===== src/rtl/gray_to_rgb_colorizer.sv =====
// Two-stage valid/ready colorizer: expands 8-bit gray into RGB using one of four
// runtime-selectable mappings, with full backpressure and an output transfer counter.
module gray_to_rgb_colorizer #(
  parameter int unsigned CNT_W = 16
) (
  input  logic             clk,
  input  logic             rst,
  input  logic [7:0]       GrayIn,
  input  logic             InValid,
  output logic             InReady,
  input  logic             CfgWe,
  input  logic [1:0]       CfgMode,
  input  logic [23:0]      CfgTint,
  output logic [7:0]       RedOut,
  output logic [7:0]       GreenOut,
  output logic [7:0]       BlueOut,
  output logic             OutValid,
  input  logic             OutReady,
  output logic [CNT_W-1:0] PixelCount
);

  typedef enum logic [1:0] {
    MODE_REPLICATE = 2'd0,
    MODE_TINT      = 2'd1,
    MODE_HEATMAP   = 2'd2,
    MODE_INVERT    = 2'd3
  } mode_e;

  mode_e             r_mode;
  logic [23:0]       r_tint;

  logic              r_s1_valid;
  logic [7:0]        r_s1_gray;
  mode_e             r_s1_mode;
  logic [23:0]       r_s1_tint;

  logic              r_out_valid;
  logic [7:0]        r_red;
  logic [7:0]        r_green;
  logic [7:0]        r_blue;
  logic [CNT_W-1:0]  r_count;

  logic              w_s2_en;
  logic              w_s1_en;
  logic [7:0]        w_red;
  logic [7:0]        w_green;
  logic [7:0]        w_blue;
  logic [7:0]        w_ramp;

  // (g*t + g) >> 8 never exceeds 16 bits and maps tint 255 exactly onto g.
  function automatic logic [7:0] tint_channel(input logic [7:0] g, input logic [7:0] t);
    logic [15:0] p;
    p = 16'(g) * 16'(t) + 16'(g);
    return p[15:8];
  endfunction

  assign w_s2_en = ~r_out_valid | OutReady;
  assign w_s1_en = ~r_s1_valid | w_s2_en;
  assign InReady = w_s1_en;

  // Heatmap ramp: 2g in the lower half, 2(g-128) in the upper half.
  assign w_ramp = {r_s1_gray[6:0], 1'b0};

  always_comb begin
    w_red   = '0;
    w_green = '0;
    w_blue  = '0;
    unique case (r_s1_mode)
      MODE_REPLICATE: begin
        w_red   = r_s1_gray;
        w_green = r_s1_gray;
        w_blue  = r_s1_gray;
      end
      MODE_TINT: begin
        w_red   = tint_channel(r_s1_gray, r_s1_tint[23:16]);
        w_green = tint_channel(r_s1_gray, r_s1_tint[15:8]);
        w_blue  = tint_channel(r_s1_gray, r_s1_tint[7:0]);
      end
      MODE_HEATMAP: begin
        if (!r_s1_gray[7]) begin
          w_green = w_ramp;
          w_blue  = 8'd255 - w_ramp;
        end else begin
          w_red   = w_ramp;
          w_green = 8'd255 - w_ramp;
        end
      end
      MODE_INVERT: begin
        w_red   = ~r_s1_gray;
        w_green = ~r_s1_gray;
        w_blue  = ~r_s1_gray;
      end
      default: ;
    endcase
  end

  always_ff @(posedge clk) begin
    if (rst) begin
      r_mode      <= MODE_REPLICATE;
      r_tint      <= '1;
      r_s1_valid  <= 1'b0;
      r_s1_gray   <= '0;
      r_s1_mode   <= MODE_REPLICATE;
      r_s1_tint   <= '1;
      r_out_valid <= 1'b0;
      r_red       <= '0;
      r_green     <= '0;
      r_blue      <= '0;
      r_count     <= '0;
    end else begin
      if (CfgWe) begin
        r_mode <= mode_e'(CfgMode);
        r_tint <= CfgTint;
      end
      // Stage 1 snapshots the pre-write config, so a same-cycle CfgWe affects only later pixels.
      if (w_s1_en) begin
        r_s1_valid <= InValid;
        if (InValid) begin
          r_s1_gray <= GrayIn;
          r_s1_mode <= r_mode;
          r_s1_tint <= r_tint;
        end
      end
      if (w_s2_en) begin
        r_out_valid <= r_s1_valid;
        if (r_s1_valid) begin
          r_red   <= w_red;
          r_green <= w_green;
          r_blue  <= w_blue;
        end
      end
      if (r_out_valid && OutReady) begin
        r_count <= r_count + CNT_W'(1);
      end
    end
  end

  assign OutValid   = r_out_valid;
  assign RedOut     = r_red;
  assign GreenOut   = r_green;
  assign BlueOut    = r_blue;
  assign PixelCount = r_count;

endmodule

===== config.mk =====
export PLATFORM = asap7
export DESIGN_NAME = gray_to_rgb_colorizer
export DESIGN_NICKNAME = d
export VERILOG_FILES = /design/src/rtl/gray_to_rgb_colorizer.sv
export SDC_FILE = /design/constraint.sdc
export NUM_CORES = 1
export LEC_CHECK = 0
export BUFFER_PORTS_ARGS = -buffer_cell BUFx2_ASAP7_75t_R
export CAP_MARGIN = 25
export CELL_PAD_IN_SITES_DETAIL_PLACEMENT = 2
export CELL_PAD_IN_SITES_GLOBAL_PLACEMENT = 2
export CORE_ASPECT_RATIO = 0.8
export CORE_MARGIN = 1.5
export CORE_UTILIZATION = 25
export CORNER = TC
export CTS_CLUSTER_DIAMETER = 8
export DETAILED_ROUTE_END_ITERATION = 10
export PLACE_DENSITY = 0.68
export SETUP_SLACK_MARGIN = 15.0
export SYNTH_ARGS = -nofsm -noshare
export SYNTH_HDL_FRONTEND = slang
export SYNTH_SLANG_ARGS = --single-unit

===== constraint.sdc =====
# times in ps, capacitances in fF
create_clock -name clk -period 1975 [get_ports clk]
set_input_delay 98.75 -clock clk [delete_from_list [all_inputs] [get_ports clk]]
set_output_delay 98.75 -clock clk [all_outputs]
set_load 1 [all_outputs]

== Word level (Yosys, flattened, before mapping) ==
Cells that the tools add are included.
Word-level totals
  logic and storage cells: 37
  bits of input ports: 39
  output and inout bits: 42
  flip-flop bits (word level): 102
Cells by class
  equality and inequality tests: 3
  multiply operators: 3
  mux-type cells: 6
  reduce and logical (&&, ||, !) cells: 4
  bitwise logic cells: 5
  $add $sub $neg: 5
Operators by type and width (number)
  one-hot mux 8 bit (4 select lines): 3
  adder 16 x 8 -> 16 bit: 3
  multiplier 8 x 8 -> 16 bit: 3
  2-to-1 mux 8 bit: 3
  adder 16 x 1 -> 16 bit (second input constant): 1
  NOT 8 bit: 1
  subtractor 8 bit (first input constant): 1
  equality test 2 bit (second input constant): 2
  AND reduction 2 bit: 2
  equality test 2 x 1 -> 1 bit (second input constant): 1
  logical NOT 2 bit: 1
  NOT 1 bit: 2
  OR 1 bit: 2
  logical AND 1 bit: 1

== Depth between registers and ports, before layout ==
Gate-level depths: netlist of run 1.
  word-level depth: 4
  depth in mapped cells: 23
  depth with buffers taken out: 19

== Worst setup path before layout of run 1 ==
No wires, ideal clock.
  kind: reg2reg
  start: register r_s1_gray[2]
  end: register r_red[4], in the netlist RedOut[4]
  required time: 1968.2 ps
  data arrival time: 782.0 ps
  clock period less this slack: 788.7 ps
  slack: 1186.3 ps
  cell stages (with the launch flop): 23
  cells stage by stage: DFFHQNx1 -> BUFx2 -> BUFx2 -> BUFx2 -> NOR2x1 -> FAx1 -> INVx1 -> FAx1 -> INVx1 -> FAx1 -> INVx1 -> FAx1 -> AO221x1 -> OR2x2 -> AO21x1 -> OA211x2 -> MAJx2 -> MAJx2 -> MAJx2 -> OA221x2 -> XNOR2x1 -> AO21x1 -> OA211x2
On the way
  longest elaborated chain between the ends: 3
Ends and longest elaborated chain
  start: declaration: RTL line 33  | logic [7:0] r_s1_gray;
  start signal: assignment: RTL line 119  | r_s1_gray <= GrayIn;
  multiplier 8 x 8 -> 16 bit: RTL line 53  | p = 16'(g) * 16'(t) + 16'(g);
  adder 16 x 8 -> 16 bit *: RTL line 53
  one-hot mux 8 bit (4 select lines) *: RTL line 68  | unique case (r_s1_mode)
  end signal: assignment: RTL line 127  | r_red <= w_red;
  end: declaration: RTL line 38  | logic [7:0] r_red;
Mark *: on every way between the ends. The rest lies on a longest branch, timed or not.
A chain may end at the register's enable or synchronous reset.

== Worst setup path after layout of run 1 ==
Same ends and word-level chain as after synthesis.

==> out/summary.txt, run 1 <==
M2 WL - 1812 µm
CP peak stage delay - 96 ps
flops & latches, synth - 102
Tot Pwr - 368.1 µW
yosys warns - 1
vias after detailed routing - 10790
Post-DRT Antenna Nets - 0
ANT cells - 0
vias in the first global route - 10450
fin crit share - 0.4106
row cnt - 81
Max H-tree Level - 3
fmax - 1233 MHz
postcts setup bufs - 0
Detail Placement HPWL - 2941 µm
M4 wire len - 254 µm
Starting Density - 0.2543
crit path buf inv count - 4
synth unique cells - 36
IO Count - 81
hold-fix buffers at CTS - 0
P per Cell Area - 2251 mW/mm²
Die Span X - 30.76 µm
slowest cell on the critical path - DFFHQNx1
Arrival @ worst endpoint - 867 ps
RSZ-0062 raised after global routing - no
Final nets - 1480
total CTS buffers - 9
internal power - 215.2 µW
Fill cells - 3310
Max VDD drop - 0.0006771 V
Pre-antenna DRT Iters - 4
Die Y - 25.21 µm
DR WL M3 - 1692 µm
final hold violations - 0
Area Growth Syn to Fin - 6.150%
run status - completed
CP Launch Type - flip-flop
sequential cell area - 29.74 µm²
max-cap violations - 0
Final Setup Violations - 0
net switching power - 152.8 µW
Top delay family on crit path - adder cells
clock tree sinks - 102
Data required, critical path - 2031 ps
post_cts resized - 0
clock network power share - 0.132
Logic pwr share - 0.681
most frequent CP cell - FAx1
number of remaining DRC errors - 0
largest net degree at the start of global routing - 54
DRT Wirelength - 3808 µm
post-synthesis cell area - 154.1 µm²
TritonCTS clock tree - built
final RePlAce weighted congestion - 0.5467
Post-Syn Nets - 1465
Core Area - 605.8 µm²
worst skew pair latency - 65 ps
Slew @ Worst Pin - 237.4 ps
crit path time final - 811.0 ps
CP Max Fanout - 23
initial DRC count - 301
clock slew at the register clock pins of the worst setup and hold paths - 23 ps
Final Max Tran Viols - 0
wire length per cell - 2.466 µm
sequential power share - 0.187
Mean Syn Cell Area - 0.1167 µm²
clock skew - 8.714 ps
Vias/cell - 6.990
first-pass GRT wire length - 5871 µm
Fin Setup TNS - 0 ps
Worst Hold Class - flip-flop to flip-flop
Die Area - 775.3 µm²
crit-path cells - BUFx3 -> NOR2x1 -> FAx1 -> INVx1 -> FAx1 -> INVx1 -> FAx1 -> INVx1 -> FAx1 -> AO221x1 -> OR2x2 -> AO21x1 -> OA211x2 -> MAJx2 -> MAJx2 -> MAJx2 -> OA221x2 -> XNOR2x1 -> AO21x1 -> OA211x2
Net Sw Frac - 0.4149
Crit. End Element - flip-flop
Seq/Total Area, Yosys - 0.1930
synthesized instance count - 1321
share of cells above drive strength 1 - 0.3460
area of the multi-input gates - 109.1 µm²
Root Driver - BUFx8
Congestion Overflow GR - 0
Slew HR - 0.2580
CTS Buffer Depth - 2
Port Buffers - 80
leak pwr - 129.1 nW
Setup Crit Path Kind - flip-flop to flip-flop
total track usage - 0.05961
==> final timing paths <==
check | end | from | slack (ps) | cells past startpoint
min reg2reg | RedOut[2] | RedOut[2] | 58 | 1
max | RedOut[4] | r_s1_gray[2] | 1164 | 20
max reg2reg | RedOut[4] | r_s1_gray[2] | 1164 | 20
min | RedOut[2] | RedOut[2] | 58 | 1
==> cell usage after synthesis <==
cell type  count  area [µm²]
OR3x1         32       2.799
AND3x1        17       1.487
INVx1        199       8.704
OA211x2       43       5.016
NOR2x1       135       11.81
OA33x2         2      0.2916
BUFx6f         3      0.4374
NAND3x1        3      0.4811
DFFHQNx1     102       29.74
MAJx2         28       3.674
OAI21x1       14       1.633
OR2x2        110       9.623
OR4x1         22       2.245
AO21x1       103       9.010
NAND2x1      102       8.923
XNOR2x1        2      0.3499
BUFx3          1     0.08748
OA21x2        27       2.756
AOI21x1       12       1.400
OA22x2         1      0.1458
AOI221x1       1      0.2041
AO211x2        2      0.4666
XNOR2x2       87       13.95
AO32x1         8      0.9331
AND4x1         1      0.1021
BUFx2         83       6.051
XOR2x2        21       3.368
AOI211x1      12       2.100
AO22x1         1      0.1312
AO31x2         2      0.4666
FAx1         105       21.43
AND5x1         2      0.2333
AND2x2        30       2.624
AO221x1        5      0.7290
OA31x2         1      0.2187
OA221x2        2      0.4666
==> flip-flops by register name (all words and copies together), names as in the netlist <==
| register | count |
|---|---|
| PixelCount | 16 |
| r_s1_gray | 8 |
| BlueOut | 8 |
| r_tint | 24 |
| OutValid | 1 |
| r_s1_valid | 1 |
| r_s1_mode | 2 |
| GreenOut | 8 |
| r_mode | 2 |
| r_s1_tint | 24 |
| RedOut | 8 |
==> routing by layer <==
layer / GRT usage / vias up / part of all wire
M1: - / 3968 / -
M2: 0.1594 / 6340 / 0.48
M3: 0.1070 / 430 / 0.44
M4: 0.01699 / 54 / 0.067
M5: 0.008703 / 0 / 0.013
M6: 0 / 0 / 0
M7: 0 / - / 0
==> cells in the final DEF, fill, tap and decap left out, drive strengths merged, types with 3 or more instances in the layout <==
cell and count:
XNOR2 89, AOI21 12, AOI211 12, XOR2 21
OR3 32, NOR2 135, DFFHQN 102, FA 105
AO221 5, AO21 103, AO32 8, OR2 110
INV 202, OAI21 14, NAND3 3, BUF 101
OA211 43, AND2 30, NAND2 102, MAJ 28
AND3 17, CKINVDC 3, OA21 27, OR4 22
==> power by group through the flow <==
stage / logic (mW) / clock network, mW / registers [mW]
2_1_floorplan: 0.231 / 0 / 0.0692
3_3_place_gp: 0.250 / 0 / 0.0713
3_5_place_dp: 0.253 / 0 / 0.0713
4_1_cts: 0.253 / 0.0502 / 0.0689
5_1_grt: 0.263 / 0.0520 / 0.0691
6_report: 0.251 / 0.0487 / 0.0689
==> per-stage QoR <==
stage / hold slack, ps / cell area [µm²] / cells / utilization / setup slack (ps)
after floorplan: 56.30 / 154.1 / 1321 / - / 1186
after global placement: 58.59 / 160.2 / 1528 / 0.2645 / 1179
after detailed placement: 58.09 / 160.2 / 1528 / 0.2645 / 1173
after CTS: 59.24 / 163.6 / 1544 / 0.2700 / 1168
after global routing: 59.91 / 163.6 / 1544 / 0.2700 / 1135
final: 58.25 / 163.6 / 1544 / 0.2700 / 1164
==> area by class of cell <==
type / instances / area share
clock inverter: 6 / 0.008022
sequential: 102 / 0.1818
clock buffer: 10 / 0.01230
inverter: 199 / 0.05330
multi-input combinational: 933 / 0.6668
tap: 203 / 0.03619
timing repair buffer: 91 / 0.04154
==> cell families (layout without fill, tap and decap cells) <==
| group | after synthesis | after routing | share of synthesized area |
|---|---|---|---|
| buf+inv | 286 | 306 | 0.09916 |
| compound gates | 236 | 236 | 0.1685 |
| flops | 102 | 102 | 0.1930 |
| fa+ha+maj | 133 | 133 | 0.1629 |
| simple gates | 454 | 454 | 0.2617 |
| xor+xnor | 110 | 110 | 0.1147 |
No activity file was read; power rests on OpenSTA's default activity.
==> inputs of run 2 (changes only) <==
--- a/config.mk
+++ b/config.mk
@@ -15,7 +15,7 @@
 export CORNER = TC
 export CTS_CLUSTER_DIAMETER = 8
 export DETAILED_ROUTE_END_ITERATION = 10
-export PLACE_DENSITY = 0.68
+export PLACE_DENSITY = 0.7
 export SETUP_SLACK_MARGIN = 15.0
 export SYNTH_ARGS = -nofsm -noshare
 export SYNTH_HDL_FRONTEND = slang
==> constraint.sdc (replaced) <==
# times in ps, capacitances in fF
create_clock -name clk -period 725 [get_ports clk]
set_input_delay 36.25 -clock clk [delete_from_list [all_inputs] [get_ports clk]]
set_output_delay 36.25 -clock clk [all_outputs]
set_load 1 [all_outputs]
==> run 2 against run 1 <==
  * Routed wire length up 4.9%
  * Clock power grew to 2.7 times the previous value
  * Combinational power increased to 3.0 times the previous value
  * Design area increased by 5.3%
  * Via count is 4.3% higher
  * Maximum frequency is 14% higher
  * Critical path depth shrank 3
  * Count of clock-buffer cells in the layout grew 1
  * Core utilization increased by 1.4 points
  * Non-clock buffer count rose by 87
  * Largest cell class unchanged
  * Highest routed layer unchanged
==> out/summary.txt, run 2 (same netlist as run 1, synthesis figures left out) <==
run status - completed
Fin Setup TNS - 0 ps
Die Y - 25.21 µm
vias after detailed routing - 11260
Area Growth Syn to Fin - 11.75%
total CTS buffers - 9
IO Count - 81
row cnt - 81
Detail Placement HPWL - 3145 µm
final hold violations - 0
Final nets - 1567
P per Cell Area - 6168 mW/mm²
Pre-antenna DRT Iters - 4
Root Driver - BUFx8
RSZ-0062 raised after global routing - yes
Worst Hold Class - primary input to flip-flop
max-cap violations - 0
wire length per cell - 2.448 µm
DRT Wirelength - 3993 µm
total track usage - 0.06219
fmax - 1403 MHz
Slew @ Worst Pin - 219.4 ps
Post-DRT Antenna Nets - 0
Die Span X - 30.76 µm
leak pwr - 145.3 nW
Core Util, Final - 0.2842
CTS Buffer Depth - 2
Tot Pwr - 1.062 mW
Final Setup Violations - 0
crit-path cells - BUFx12f -> OR2x2 -> FAx1 -> FAx1 -> XOR2x2 -> FAx1 -> AO221x1 -> OR2x2 -> AO21x1 -> OA211x2 -> MAJx2 -> MAJx2 -> MAJx2 -> OA221x2 -> XNOR2x1 -> AO21x1 -> OA211x2
initial DRC count - 235
Arrival @ worst endpoint - 768 ps
Port Buffers - 80
Cells after DPL - 1578
commonest cells after routing, fill and taps aside - 197 x INVx1, 132 x NOR2x1, 110 x OR2x2
CP peak stage delay - 78 ps
fin crit share - 0.9831
Top delay family on crit path - adder cells
Setup Crit Path Kind - flip-flop to flip-flop
worst skew pair latency - 63 ps
CP Max Fanout - 21
largest net degree at the start of global routing - 67
Final Non-Filler Cells - 1631
crit path time final - 712.8 ps
Data required, critical path - 780 ps
Congestion Overflow GR - 0
Max H-tree Level - 3
Core Area - 605.8 µm²
Slew HR - 0.3145
TritonCTS clock tree - built
commonest non-fill, non-tap cell in the layout - INVx1
Die Area - 775.3 µm²
Final Max Tran Viols - 0
number of remaining DRC errors - 0
share of cells above drive strength 1 - 0.3936
Crit. End Element - flip-flop
CP Launch Type - flip-flop
Starting Density - 0.2543
clock skew - 6.037 ps
Vias/cell - 6.904
final RePlAce weighted congestion - 0.5482
clock slew at the register clock pins of the worst setup and hold paths - 22 ps
ANT cells - 0
first-pass GRT wire length - 6114 µm
crit path buf inv count - 1
vias in the first global route - 10820
Max VDD drop - 0.001849 V
clock tree sinks - 102
slowest cell on the critical path - FAx1
run 2: through the flow:
stage                     instance area, µm²  worst slack, ps  hold WS, ps
after floorplan                        156.5           -6.206        49.89
after global placement                 165.6           -2.731        58.87
after detailed placement               165.6           -7.152        58.04
after CTS                              169.5            5.304       0.6532
after global routing                   172.2           -10.99      0.08843
final                                  172.2            12.25        5.121
run 2: path summary, 6_finish.rpt:
path | from | end | slack, ps | cells past startpoint
hold / removal | CfgMode[0] | r_mode[0] | 5 | 2
setup / recovery | r_s1_gray[5] | RedOut[4] | 12 | 17
setup reg to reg | r_s1_gray[5] | RedOut[4] | 12 | 17
hold reg to reg | BlueOut[0] | BlueOut[0] | 58 | 1
run 2: where the power goes:
group	total (mW)	switching, mW	internal (mW)
Clock	0.131	0.0737	0.0570
Combinational	0.747	0.353	0.394
Sequential	0.185	0.00856	0.176
Total	1.06	0.435	0.627
run 2: per-layer routing:
layer	share of wire	up-vias	wire, µm	global-route usage
M1	-	4143	-	-
M2	0.47	6630	1891	0.1649
M3	0.45	437	1795	0.1143
M4	0.067	50	269	0.01759
M5	0.0093	0	37	0.007372
M6	0	0	0	0
M7	0	-	0	0
run 2: what timing repair did:
item                       4_1_cts  5_1_grt
setup endpoints to repair       10       12
gates resized for setup          2       12
setup buffers                   12       23
hold endpoints to repair         1        1
pin swaps                       11       44
hold buffers                     1        1
run 2: area by class of cell:
type | count | area, µm²
inverters | 199 | 8.733
fillers | 3293 | 433.6
well taps | 203 | 5.919
clock inverters | 5 | 0.8602
repair buffers | 178 | 15.54
clock buffers | 11 | 1.895
multi-input cells | 933 | 109.4
flip-flops and latches | 102 | 29.82
==> inputs of run 3 (changes only) <==
--- a/config.mk
+++ b/config.mk
@@ -5,6 +5,7 @@
 export SDC_FILE = /design/constraint.sdc
 export NUM_CORES = 1
 export LEC_CHECK = 0
+export ABC_AREA = 1
 export BUFFER_PORTS_ARGS = -buffer_cell BUFx2_ASAP7_75t_R
 export CAP_MARGIN = 25
 export CELL_PAD_IN_SITES_DETAIL_PLACEMENT = 2
@@ -15,7 +16,7 @@
 export CORNER = TC
 export CTS_CLUSTER_DIAMETER = 8
 export DETAILED_ROUTE_END_ITERATION = 10
-export PLACE_DENSITY = 0.7
+export PLACE_DENSITY = 0.71
 export SETUP_SLACK_MARGIN = 15.0
 export SYNTH_ARGS = -nofsm -noshare
 export SYNTH_HDL_FRONTEND = slang
==> run 3 against run 2 <==
  * Sequential cell count is the same
  * Hold slack gained 8.0 ps
  * Power shrank 8.4%
  * Via count is 0.59% lower
  * Critical path depth is 1 higher
  * Worst setup slack better by 40 ps
  * Clock power shrank 4%
  * Non-clock buffer count fell by 35
  * Clock skew rose by 1.5 ps
  * Sequential share of layout area hardly changed
==> out/summary.txt, run 3 <==
run status - completed
RSZ-0062 raised after global routing - no
Port Buffers - 80
Starting Density - 0.2540
yosys warns - 1
Hold Crit Start - CfgTint[14]
leading area contributor after synthesis - DFFHQNx1
row cnt - 82
Slew @ Worst Pin - 235.3 ps
Fill cells - 3488
CP Launch Type - flip-flop
area of the multi-input gates - 109.4 µm²
postcts setup bufs - 0
leak pwr - 134.5 nW
top cells by area, synth - DFFHQNx1 19%, FAx1 14%, NOR2x1 10%, INVx1 7.5%, XOR2x2 7.0%
Final nets - 1628
Die Area - 791.1 µm²
Root Driver - BUFx8
sequential cell area - 29.74 µm²
Detail Placement HPWL - 3278 µm
total track usage - 0.06296
Worst Hold Class - primary input to flip-flop
share of cells above drive strength 1 - 0.2807
Mean Syn Cell Area - 0.1122 µm²
ANT cells - 0
Slew HR - 0.2647
Die Span X - 31.07 µm
largest net degree at the start of global routing - 53
Reg2Reg Depth - 18
Post-DRT Antenna Nets - 0
flops & latches, synth - 102
most frequent cell after synthesis - INVx1
reg-to-reg endpoint - BlueOut[4]
wire length per cell - 2.385 µm
commonest cells after routing, fill and taps aside - 269 x INVx1, 189 x NOR2x1, 115 x BUFx2
Die Y - 25.46 µm
CTS Buffer Depth - 2
Hold Path Sink - r_tint[14]
Final WS setup - 52.15 ps
first-pass GRT wire length - 6302 µm
TritonCTS clock tree - built
top_reg_cell synth - DFFHQNx1
RR Startpoint - r_s1_gray[5]
Post-Syn Nets - 1549
top post-synthesis cells by count - 272 x INVx1, 189 x NOR2x1, 105 x FAx1, 102 x DFFHQNx1, 85 x NAND2x1
Arrival @ worst endpoint - 728 ps
post-synth top area share - 0.1887
final hold violations - 0
Fin Setup TNS - 0 ps
post-synthesis cell area - 157.6 µm²
max-cap violations - 0
vias in the first global route - 11150
clock tree sinks - 102
clock slew at the register clock pins of the worst setup and hold paths - 23 ps
total CTS buffers - 9
Congestion Overflow GR - 0
clock skew - 7.566 ps
P per Cell Area - 5655 mW/mm²
Cells after DPL - 1644
Data required, critical path - 780 ps
Tot Pwr - 973.3 µW
flop2flop setup slack - 52 ps
Final Non-Filler Cells - 1695
Final Setup Violations - 0
vias after detailed routing - 11190
commonest non-fill, non-tap cell in the layout - INVx1
CP Max Fanout - 25
Area Growth Syn to Fin - 9.195%
number of remaining DRC errors - 0
synth unique cells - 42
Core Util, Final - 0.2774
Hold Path Depth - 4
initial DRC count - 184
Setup Crit Path Kind - flip-flop to flip-flop
Seq/Total Area, Yosys - 0.1887
fmax - 1486 MHz
DP Worst Slack - 45.68 ps
Post-synth ARST share - 0
final RePlAce weighted congestion - 0.5632
worst skew pair latency - 62 ps
fin crit share - 0.9281
synthesized instance count - 1405
Max VDD drop - 0.001537 V
crit path time final - 672.8 ps
IO Count - 81
DRT Wirelength - 4043 µm
Vias/cell - 6.604
Max H-tree Level - 3
Crit. End Element - flip-flop
Final Max Tran Viols - 0
Core Area - 620.5 µm²
Pre-antenna DRT Iters - 4
==> run 3: cell types whose count changed in the layout (fill, tap and decap cells not counted), sizes merged, moves of 35 or more <==
| cell | delta |
|---|---|
| OA21 | +51 |
| NOR2 | +56 |
| INV | +81 |
| OA211 | -35 |
| BUF | -36 |
| XOR2 | +49 |
| AOI21 | +63 |
| OR2 | -101 |
| XNOR2 | -77 |
| OAI21 | +63 |
==> run 3: logic make-up (layout without fill, tap and decap cells) <==
logic type,count (synthesis),in the layout,share of synthesized area
AND/OR/NAND/NOR,414,414,0.2373
buffers and inverters,357,441,0.1170
AO/OA/AOI/OAI,341,341,0.2342
adder cells (fa/ha/maj),109,109,0.1393
flip-flops,102,102,0.1887
XOR/XNOR,82,82,0.08353
==> run 3: layout make-up <==
type,count,share of cell area
Multi-Input combinational cell,946,0.6358
Sequential cell,102,0.1728
Inverter,282,0.07302
Timing Repair Buffer,143,0.06463
Tap cell,206,0.03490
Clock buffer,10,0.01033
Clock inverter,6,0.008471
==> run 3: worst max path at each step <==
stage                     cells after the start           to    startpoint
after CTS                                    17   BlueOut[4]  r_s1_gray[6]
after global routing                         18   BlueOut[4]  r_s1_gray[5]
after floorplan                              19   BlueOut[4]  r_s1_gray[6]
final                                        18   BlueOut[4]  r_s1_gray[5]
after detailed placement                     19  GreenOut[4]  r_s1_gray[6]
after global placement                       19  GreenOut[4]  r_s1_gray[6]
==> run 3: critical path, stage by stage, from the launching register on <==
cell and delay (ps):
DFFHQNx1 56, BUFx6f 39, INVx1 39, NAND2x1 28
FAx1 72, FAx1 54, INVx1 21, FAx1 43
INVx1 20, FAx1 64, NOR2x1 26, NOR2x1 20
NOR2x1 12, AO221x1 29, AO21x1 37, AO21x1 34
AND2x2 21, OA21x2 23, OA21x2 23
==> run 3: layer usage <==
metal	vias up	GRT usage	part of all wire	wire [µm]
M5	0	0.005635	0.0089	36
M7	-	0	0	0
M1	4265	-	-	-
M4	40	0.01785	0.071	287
M2	6514	0.1684	0.48	1949
M3	375	0.1146	0.44	1769
M6	0	0	0	0
==> run 3: per-stage QoR <==
stage	area, µm²	hold slack (ps)
detailed placement	166.3	54.93
floorplan	157.6	43.39
finish	172.1	13.16
CTS	172.1	7.937
global route	172.1	9.346
global placement	166.3	54.44
==> run 3: what timing repair did <==
| item | CTS | global route |
|---|---|---|
| endpoints found under the hold margin | 35 | 0 |
| hold buffers | 35 | 0 |
| setup endpoints to repair | 0 | 3 |
| gates resized for setup | 0 | 1 |
==> run 3: power breakdown <==
part | internal, mW | switching (mW)
sequential | 0.178 | 0.0142
clock | 0.0545 | 0.0710
combinational | 0.278 | 0.378
total | 0.510 | 0.463
